===== src/rtl/mem_arbiter.sv =====
// rtl/mem_arbiter.sv - two-requester (fetch/data) arbiter and sequencer for a single-port RAM
// Optional MEM_ARB_RR_EN: round-robin arbitration instead of data priority with starvation guard.
module mem_arbiter #(
   parameter int ADDR_W     = 11,
   parameter int DATA_W     = 32,
   parameter int RD_LAT     = 2,
   parameter int STARVE_MAX = 4
) (
   input  logic              clk,
   input  logic              rst_n,
   input  logic              if_req,
   input  logic [ADDR_W-1:0] if_addr,
   output logic              if_gnt,
   output logic              if_rvalid,
   output logic [DATA_W-1:0] if_rdata,
   input  logic              d_req,
   input  logic              d_we,
   input  logic [ADDR_W-1:0] d_addr,
   input  logic [DATA_W-1:0] d_wdata,
   output logic              d_gnt,
   output logic              d_rvalid,
   output logic [DATA_W-1:0] d_rdata,
   output logic [ADDR_W-1:0] ram_addr,
   output logic [DATA_W-1:0] ram_wdata,
   output logic              ram_w_en,
   output logic              ram_rd_en,
   input  logic [DATA_W-1:0] ram_rdata,
   output logic              busy
);

   localparam logic [1:0] S_IDLE  = 2'd0;
   localparam logic [1:0] S_ISSUE = 2'd1;
   localparam logic [1:0] S_WAIT  = 2'd2;
   localparam logic [1:0] S_RESP  = 2'd3;

   localparam int WC_W = (RD_LAT > 1) ? $clog2(RD_LAT) : 1;

   logic [1:0]        state_q, state_d;
   logic [WC_W-1:0]   wcnt_q, wcnt_d;
   logic              owner_q, owner_d;          // 1 = data port
   logic              if_gnt_q, if_gnt_d, d_gnt_q, d_gnt_d;
   logic              if_rvalid_q, if_rvalid_d, d_rvalid_q, d_rvalid_d;
   logic [DATA_W-1:0] if_rdata_q, if_rdata_d, d_rdata_q, d_rdata_d;
   logic [ADDR_W-1:0] ram_addr_q, ram_addr_d;
   logic [DATA_W-1:0] ram_wdata_q, ram_wdata_d;
   logic              ram_w_en_q, ram_w_en_d, ram_rd_en_q, ram_rd_en_d;
   logic              busy_q, busy_d;
   logic              fetch_pri;
   logic              pick_f;

`ifdef MEM_ARB_RR_EN
   logic last_owner_q, last_owner_d;               // 1 = data won last
   assign fetch_pri = last_owner_q;
`else
   localparam int SC_W = $clog2(STARVE_MAX + 1);
   logic [SC_W-1:0] starve_q, starve_d;
   assign fetch_pri = (starve_q == SC_W'(STARVE_MAX));
`endif

   always_comb begin
      state_d     = state_q;
      wcnt_d      = wcnt_q;
      owner_d     = owner_q;
      if_gnt_d    = 1'b0;
      d_gnt_d     = 1'b0;
      if_rvalid_d = 1'b0;
      d_rvalid_d  = 1'b0;
      if_rdata_d  = if_rdata_q;
      d_rdata_d   = d_rdata_q;
      ram_addr_d  = ram_addr_q;
      ram_wdata_d = ram_wdata_q;
      ram_w_en_d  = 1'b0;
      ram_rd_en_d = 1'b0;
      busy_d      = busy_q;
      pick_f      = 1'b0;
`ifdef MEM_ARB_RR_EN
      last_owner_d = last_owner_q;
`else
      starve_d     = starve_q;
`endif
      case (state_q)
         S_IDLE: begin
            if (if_req || d_req) begin
               pick_f  = if_req && (!d_req || fetch_pri);
               state_d = S_ISSUE;
               busy_d  = 1'b1;
               owner_d = !pick_f;
               if (pick_f) begin
                  if_gnt_d    = 1'b1;
                  ram_addr_d  = if_addr;
                  ram_rd_en_d = 1'b1;
               end else begin
                  d_gnt_d    = 1'b1;
                  ram_addr_d = d_addr;
                  if (d_we) begin
                     ram_w_en_d  = 1'b1;
                     ram_wdata_d = d_wdata;
                  end else begin
                     ram_rd_en_d = 1'b1;
                  end
               end
`ifdef MEM_ARB_RR_EN
               last_owner_d = !pick_f;
`else
               // Only contested data wins age the fetch port.
               if (pick_f)
                  starve_d = '0;
               else if (if_req && !fetch_pri)
                  starve_d = starve_q + 1'b1;
`endif
            end
         end
         S_ISSUE: begin
            if (ram_w_en_q) begin
               state_d = S_IDLE;
               busy_d  = 1'b0;
            end else begin
               state_d = S_WAIT;
               wcnt_d  = WC_W'(RD_LAT - 1);
            end
         end
         S_WAIT: begin
            if (wcnt_q == '0) begin
               state_d = S_RESP;
               if (owner_q) begin
                  d_rvalid_d = 1'b1;
                  d_rdata_d  = ram_rdata;
               end else begin
                  if_rvalid_d = 1'b1;
                  if_rdata_d  = ram_rdata;
               end
            end else begin
               wcnt_d = wcnt_q - 1'b1;
            end
         end
         default: begin
            state_d = S_IDLE;
            busy_d  = 1'b0;
         end
      endcase
   end

   always_ff @(posedge clk or negedge rst_n) begin
      if (!rst_n) begin
         state_q     <= S_IDLE;
         wcnt_q      <= '0;
         owner_q     <= 1'b0;
         if_gnt_q    <= 1'b0;
         d_gnt_q     <= 1'b0;
         if_rvalid_q <= 1'b0;
         d_rvalid_q  <= 1'b0;
         if_rdata_q  <= '0;
         d_rdata_q   <= '0;
         ram_addr_q  <= '0;
         ram_wdata_q <= '0;
         ram_w_en_q  <= 1'b0;
         ram_rd_en_q <= 1'b0;
         busy_q      <= 1'b0;
`ifdef MEM_ARB_RR_EN
         last_owner_q <= 1'b1;
`else
         starve_q     <= '0;
`endif
      end else begin
         state_q     <= state_d;
         wcnt_q      <= wcnt_d;
         owner_q     <= owner_d;
         if_gnt_q    <= if_gnt_d;
         d_gnt_q     <= d_gnt_d;
         if_rvalid_q <= if_rvalid_d;
         d_rvalid_q  <= d_rvalid_d;
         if_rdata_q  <= if_rdata_d;
         d_rdata_q   <= d_rdata_d;
         ram_addr_q  <= ram_addr_d;
         ram_wdata_q <= ram_wdata_d;
         ram_w_en_q  <= ram_w_en_d;
         ram_rd_en_q <= ram_rd_en_d;
         busy_q      <= busy_d;
`ifdef MEM_ARB_RR_EN
         last_owner_q <= last_owner_d;
`else
         starve_q     <= starve_d;
`endif
      end
   end

   assign if_gnt    = if_gnt_q;
   assign d_gnt     = d_gnt_q;
   assign if_rvalid = if_rvalid_q;
   assign d_rvalid  = d_rvalid_q;
   assign if_rdata  = if_rdata_q;
   assign d_rdata   = d_rdata_q;
   assign ram_addr  = ram_addr_q;
   assign ram_wdata = ram_wdata_q;
   assign ram_w_en  = ram_w_en_q;
   assign ram_rd_en = ram_rd_en_q;
   assign busy      = busy_q;

endmodule


===== config.mk =====
export PLATFORM = ihp-sg13g2
export DESIGN_NAME = mem_arbiter
export DESIGN_NICKNAME = d
export VERILOG_FILES = /design/src/rtl/mem_arbiter.sv
export SDC_FILE = /design/constraint.sdc
export NUM_CORES = 1
export LEC_CHECK = 0
export BUFFER_PORTS_ARGS = -buffer_cell sg13g2_buf_4
export CORE_MARGIN = 22
export CORE_UTILIZATION = 53
export CTS_CLUSTER_DIAMETER = 100
export DETAILED_ROUTE_END_ITERATION = 8
export PLACE_DENSITY = 0.95
export SETUP_SLACK_MARGIN = 0.1
export SLEW_MARGIN = 0
export SYNTH_ARGS = -nofsm -noshare
export SYNTH_HDL_FRONTEND = slang
export SYNTH_SLANG_ARGS = --single-unit

===== constraint.sdc =====
create_clock -name clk -period 1.9 [get_ports clk]
set_clock_uncertainty 0.2 [all_clocks]
set_input_delay 0.095 -clock clk [delete_from_list [all_inputs] [get_ports clk]]
set_output_delay 0.095 -clock clk [all_outputs]
set_load 0.01 [all_outputs]

==> results by group, run 1 <==
STA
  • Final min period: 1.74 ns
  • RSZ-0062 raised after global routing: no
  • Max Clock Freq: 575 MHz
  • Final Hold Fails: 0
  • WHS: 0.0439 ns
  • Headroom to the max-slew limit: roughly nine tenths
  • Final period utilization: about nine tenths
  • Worst-margin pin slew: 0.274 ns
  • Fin worst setup slack: ~0.16 ns
  • Max-fanout violation count: 1
  • Setup TNS: 0 ns
  • Slew Limit Fails: 0
  • Finish-stage setup viols: 0

Pwr
  • PwrDens: 815 nW/um^2
  • Leakage power: 296 nW
  • Worst vdd ir: ~13,000 uV

Critical path
  • Worst-path fanout max: 8
  • Worst path required time: 2.01 ns
  • FF-to-FF setup slack: 0.16 ns
  • Crit Path Category: reg2reg
  • CP Data Arrival Time: ~1.8 ns
  • Worst setup SP type: register
  • Cell depth of the worst flop-to-flop path: 6
  • Worst R2R End: ram_addr[9]
  • Setup crit end kind: register
  • RR Startpoint: starve_q[2]

Die
  • Area of the die: 29,600 sq um
  • CORE AREA: about 16,000 sq um
  • FP Rows: 33
  • Ports: a little over 200
  • Tapcells: 0
  • Die W: about 170 microns
  • Initial Util: approximately 54%
  • Die Ht: 172 microns

Route
  • # DRC: 0
  • Antenna Nets Post-Route: 0
  • Via count: ~4,400
  • DR WL/cell: just over 40 microns
  • First drt pass iteration count: 4
  • Vias/cell: 6.23
  • Detailed Route Iter0 Violations: between 400 and 500
  • Final WL: 29,400 microns

Clock network
  • CTS H-tree depth: 5
  • Clock Tree Root: buf_4
  • CTS tree: built
  • Cts bufs inserted: slightly below 50
  • TritonCTS sink count: about 120
  • Maximum clock path buffer count: 3
  • Clock slew at reported path FFs: approximately 0.040 ns
  • Clock Latency Late Sink: ~0.43 ns

Min path
  • Worst min path class: in2reg
  • Hold Crit Start: ram_rdata[15]
  • Hold depth: 3
  • Hold EP: if_rdata[15]

Place
  • Dpl ws: approximately 0.29 ns
  • RD Place Congestion: a little under 0.6
  • Placement-stage cell area: ~12,000 sq um
  • Final HPWL DP: 17,000 microns
  • Buffers on Ports: between 200 and 250

Finish
  • Final Instance Area: approximately 14,000 sq um
  • Nets: ~800
  • Area grow syn2layout: 64.7%
  • Antenna cells: 0
  • Share of post-route cells with drive strength above 1: roughly 38%
  • Fillers: roughly 330
  • Commonest non-fill, non-tap cells in the layout: 237 x buf_4, 120 x dfrbpq_1, 96 x mux2_1, 96 x dlygate4sd3_1, 45 x buf_1
  • Most common cell after layout, fill and taps aside: buf_4

Synthesis
  • Synth Area per Inst: ~27 sq um
  • Post-Synthesis Cells: 320
  • Post-synthesis cell type count: 23
  • Synthesized Nets: ~410
  • Synthesized area: between 8000 and 9000 sq um
  • Register area share after synthesis: between 60 and 70%
  • Yosys reg bits: around 120
  • Synth warn: 1

Global routing
  • Initial antenna violation count: 0
  • First-pass GRT wire length: ~42,000 microns
  • GRT Util Overall: between 10% and 20%
  • Grt ovf: 0
  • Vias in the first global route: roughly 4,600
  • Largest net degree at the start of global routing: 17

Status
  • Outcome: complete, but fails checks
  • Violated checks: fanout limit

Run
  • Max_cap viols: 0
==> final cells by class <==
class | count | area (sq um) | area share [%]
clock inverter | 7 | 38.1 | 0.267
inverter | 16 | 87.1 | 0.610
sequential | 121 | 5930 | 41.5
clock buffer | 49 | 856 | 6.00
timing repair buffer | 352 | 4950 | 34.7
multi-input combinational | 167 | 2420 | 16.9
==> logic make-up after synthesis <==
family / Yosys count / share of synthesized area [%]
AOI/OAI and AO/OA: 37 / 4.37
DFF: 121 / 68.4
muxes: 96 / 20.1
and+or+nand+nor: 34 / 3.33
buffers and inverters: 32 / 3.85
==> how the worst max path moves through the flow <==
stage                startpoint  slack, ns            to
global route        starve_q[2]       0.10   ram_addr[4]
detailed placement   state_q[1]       0.29  if_rdata[31]
finish              starve_q[2]       0.16   ram_addr[9]
CTS                  state_q[0]       0.15   ram_addr[0]
global placement     state_q[1]       0.36  if_rdata[24]
floorplan            state_q[1]       0.71  if_rdata[10]
==> power breakdown <==
| group | internal (W) | switching (W) |
|---|---|---|
| registers | 0.00516 | 0.000626 |
| logic | 0.00227 | 0.00147 |
| clock network | 0.00126 | 0.000850 |
| total | 0.00869 | 0.00295 |
==> state kept, by name, summed over array words and instances (netlist names) <==
register,flops
d_rdata,32
if_rdata,32
ram_wdata,32
ram_addr,11
starve_q,3
state_q,2
busy,1
d_gnt,1
d_rvalid,1
if_gnt,1
if_rvalid,1
owner_q,1
ram_rd_en,1
ram_w_en,1
wcnt_q,1
==> timing repair <==
item | CTS | global route
setup buffers | 0 | 3
gates resized for setup | 0 | 5
hold buffers | 96 | 0
hold endpoints to repair | 154 | 0
endpoints found under the setup margin | 0 | 8
==> critical path, cell delays in order (launching register included) <==
cell and delay [ns]:
dfrbpq_1 0.20, nor2b_1 0.15, a21o_1 0.21, buf_1 0.21
a21oi_1 0.15, a22oi_1 0.10, dlygate4sd3_1 0.40
==> synthesized netlist by cell type <==
master      n  area, sq um
dfrbpq_1  121         5930
mux2_1     96         1740
inv_1      16         87.1
a21oi_1    14          127
nand2_1    14          102
a22oi_1    11          119
buf_8       6          142
o21ai_1     6         54.4
a21o_1      5         63.5
nor2b_1     5         45.4
buf_1       4         29.0
buf_4       4         58.1
nand2b_1    4         36.3
nor2_1      4         29.0
buf_2       2         18.1
a21oi_2     1         14.5
and2_1      1         9.07
nand2_2     1         10.9
nand3_1     1         9.07
nand4_1     1         10.9
nor2_2      1         10.9
nor3_1      1         9.07
nor3_2      1         16.3
==> routing by layer <==
layer	up-vias	global-route usage [%]	routed length [microns]
Metal1	1998	-	-
Metal2	2214	35.8	15500
Metal3	225	18.4	11700
Metal4	0	2.29	2150
Metal5	-	0	0
==> per-stage QoR <==
step	power [W]	instances	util, %
6_report	0.0116	712	89.6
2_1_floorplan	0.00693	320	-
4_1_cts	0.0114	709	89.4
3_5_place_dp	0.00891	557	74.0
3_3_place_gp	0.00876	557	74.0
5_1_grt	0.0120	712	89.6
No activity file was read; power rests on OpenSTA's default activity.
==> inputs of run 2 (changes only) <==
--- a/config.mk
+++ b/config.mk
@@ -5,9 +5,10 @@
 export SDC_FILE = /design/constraint.sdc
 export NUM_CORES = 1
 export LEC_CHECK = 0
+export ABC_AREA = 1
 export BUFFER_PORTS_ARGS = -buffer_cell sg13g2_buf_4
 export CORE_MARGIN = 22
-export CORE_UTILIZATION = 53
+export CORE_UTILIZATION = 54
 export CTS_CLUSTER_DIAMETER = 100
 export DETAILED_ROUTE_END_ITERATION = 8
 export PLACE_DENSITY = 0.95
==> run 2 against run 1 <==
  * The run still ends with fanout limit unresolved
  * Flip-flop and latch count unchanged
  * Power down 2.9%
  * Register-to-register slack worse by 0.05 ns
  * Maximum frequency down 3.0%
  * Non-clock buffer count up 50
==> results by group, run 2 <==
Pwr
  • PwrDens: roughly 740 nW/um^2
  • Worst vdd ir: around 7300 uV
  • Leakage power: just over 300 nW

Synthesis
  • Top_reg_cell synth: dfrbpq_1
  • Synth warn: 1
  • Synthesized area: approximately 9500 sq um
  • Post-synth top area cell: dfrbpq_1
  • Yosys reg bits: between 100 and 150
  • Register area share after synthesis: 62.3%
  • Post-Synthesis Cells: 530
  • Top-count cell post-synth: dfrbpq_1
  • Synth top area share: between 60% and 70%
  • Post-synthesis cell type count: 23
  • Post-synth top cells: 121 x dfrbpq_1, 93 x nand2_1, 67 x a21oi_1, 67 x nor2_1, 62 x inv_1
  • Synth Area per Inst: approximately 18 sq um
  • Synthesized Nets: approximately 620
  • Ranking of synthesized cells by area: dfrbpq_1 62%, nand2_1 7.1%, a21oi_1 6.4%, nor2_1 5.1%, nand4_1 3.7%

Global routing
  • GRT Util Overall: 15.3%
  • Vias in the first global route: ~6,200
  • First-pass GRT wire length: 52,000 microns
  • Largest net degree at the start of global routing: 17
  • Grt ovf: 0
  • Initial antenna violation count: 0

Die
  • FP Rows: 34
  • Tapcells: 0
  • CORE AREA: ~17,000 sq um
  • Die W: approximately 180 microns
  • Ports: ~210
  • Area of the die: about 31,000 sq um
  • Initial Util: 55.9%
  • Die Ht: between 150 and 200 microns

Place
  • Placement-stage cell area: around 12,000 sq um
  • Final HPWL DP: between 15,000 and 20,000 microns
  • Buffers on Ports: about 200
  • RD Place Congestion: 0.624
  • Cell count after placement: 770

Clock network
  • CTS H-tree depth: 5
  • CTS tree: built
  • Clock Tree Root: buf_4
  • TritonCTS sink count: 121
  • Clock slew at reported path FFs: around 0.04 ns
  • Cts bufs inserted: slightly below 50
  • Clock Latency Late Sink: 0.42 ns
  • Maximum clock path buffer count: 3

STA
  • Headroom to the max-slew limit: roughly 90%
  • Final Hold Fails: 0
  • Finish-stage setup viols: 0
  • Final period utilization: between 90% and 100%
  • WHS: roughly 0.031 ns
  • RSZ-0062 raised after global routing: yes
  • Max Clock Freq: around 560 MHz
  • Worst-margin pin slew: between 0.2 and 0.3 ns
  • Slew Limit Fails: 0
  • Max-fanout violation count: 1
  • Setup TNS: 0 ns
  • Final min period: between 1.5 and 2 ns

Finish
  • Antenna cells: 0
  • Final Instance Area: around 15,000 sq um
  • Utilization after layout: between 80 and 90%
  • Commonest non-fill, non-tap cells in the layout: 239 x buf_4, 120 x dfrbpq_1, 111 x dlygate4sd3_1
  • Most common cell after layout, fill and taps aside: buf_4
  • Area grow syn2layout: 60.5%
  • Fin cells: 953
  • Nets: roughly 1,000
  • Share of post-route cells with drive strength above 1: between 30% and 40%
  • Fillers: about 390

Critical path
  • Crit Path Category: reg2reg
  • Worst path required time: ~2.0 ns
  • Worst-path fanout max: 7
  • Worst setup SP type: register
  • CP Data Arrival Time: between 1.5 and 2 ns
  • Setup crit end kind: register
  • FF-to-FF setup slack: around 0.11 ns

Min path
  • Worst min path class: in2reg

Route
  • Final WL: 35,800 microns
  • # DRC: 0
  • First drt pass iteration count: 5
  • Detailed Route Iter0 Violations: around 660
  • Via count: 6,182
  • Antenna Nets Post-Route: 0
  • Vias/cell: between 6 and 7
  • DR WL/cell: between 30 and 40 microns

Status
  • Outcome: complete, but fails checks
  • Violated checks: fanout limit

Run
  • Max_cap viols: 0
-- run 2: repair_timing --
action / 4_1_cts / 5_1_grt
setup buffers: 0 / 16
gates resized for setup: 0 / 21
endpoints found under the hold margin: 147 / 0
endpoints found under the setup margin: 0 / 36
hold buffers: 127 / 0
-- run 2: cell type report --
| class | count | area, sq um | area share, % |
|---|---|---|---|
| repair buffers | 402 | 5470 | 35.8 |
| flip-flops and latches | 121 | 5930 | 38.8 |
| inverters | 66 | 374 | 2.45 |
| clock inverters | 7 | 38.1 | 0.249 |
| clock buffers | 49 | 856 | 5.61 |
| multi-input cells | 308 | 2610 | 17.1 |
-- run 2: cell families (layout without fill, tap and decap cells) --
group | count (synthesis) | after routing | synth area share, %
simple gates | 235 | 235 | 20.3
flops | 121 | 121 | 62.3
buf+inv | 101 | 524 | 10.3
compound gates | 72 | 72 | 6.96
xor+xnor | 1 | 1 | 0.152
-- run 2: worst max-delay path, cell delays in order (launching register included) --
cell and delay (ns):
dfrbpq_1 0.21, inv_4 0.04, nand2_2 0.09, a21oi_2 0.14
buf_1 0.17, buf_2 0.16, nand4_1 0.18, dlygate4sd3_1 0.44
nand2_1 0.05
-- run 2: per-stage QoR --
| stage | total power [W] | setup WS, ns |
|---|---|---|
| floorplan | 0.00674 | 0.854 |
| global placement | 0.00829 | 0.506 |
| detailed placement | 0.00846 | 0.454 |
| CTS | 0.0108 | 0.127 |
| global route | 0.0117 | 0.0473 |
| finish | 0.0113 | 0.108 |
-- run 2: per-layer routing --
metal / vias to the layer above / GRT usage, % / routed length, microns
Metal1: 2643 / - / -
Metal2: 3021 / 38.0 / 16300
Metal3: 506 / 22.9 / 15400
Metal4: 12 / 1.92 / 3830
Metal5: - / 0.238 / 226
-- run 2: path summary, 6_finish.rpt --
path	from	end	depth (start not counted)
setup / recovery	state_q[0]	ram_wdata[1]	8
hold / removal	ram_rdata[4]	if_rdata[4]	4
setup reg to reg	state_q[0]	ram_wdata[1]	8
hold reg to reg	ram_addr[10]	ram_addr[10]	2
max in group asynchronous	rst_n	ram_wdata[28]	4
min in group asynchronous	rst_n	if_rdata[19]	2
-- run 2: power by group --
| part | internal [W] | switching [W] |
|---|---|---|
| combinational | 0.00177 | 0.00185 |
| clock | 0.00126 | 0.000874 |
| sequential | 0.00497 | 0.000578 |
| total | 0.00800 | 0.00330 |
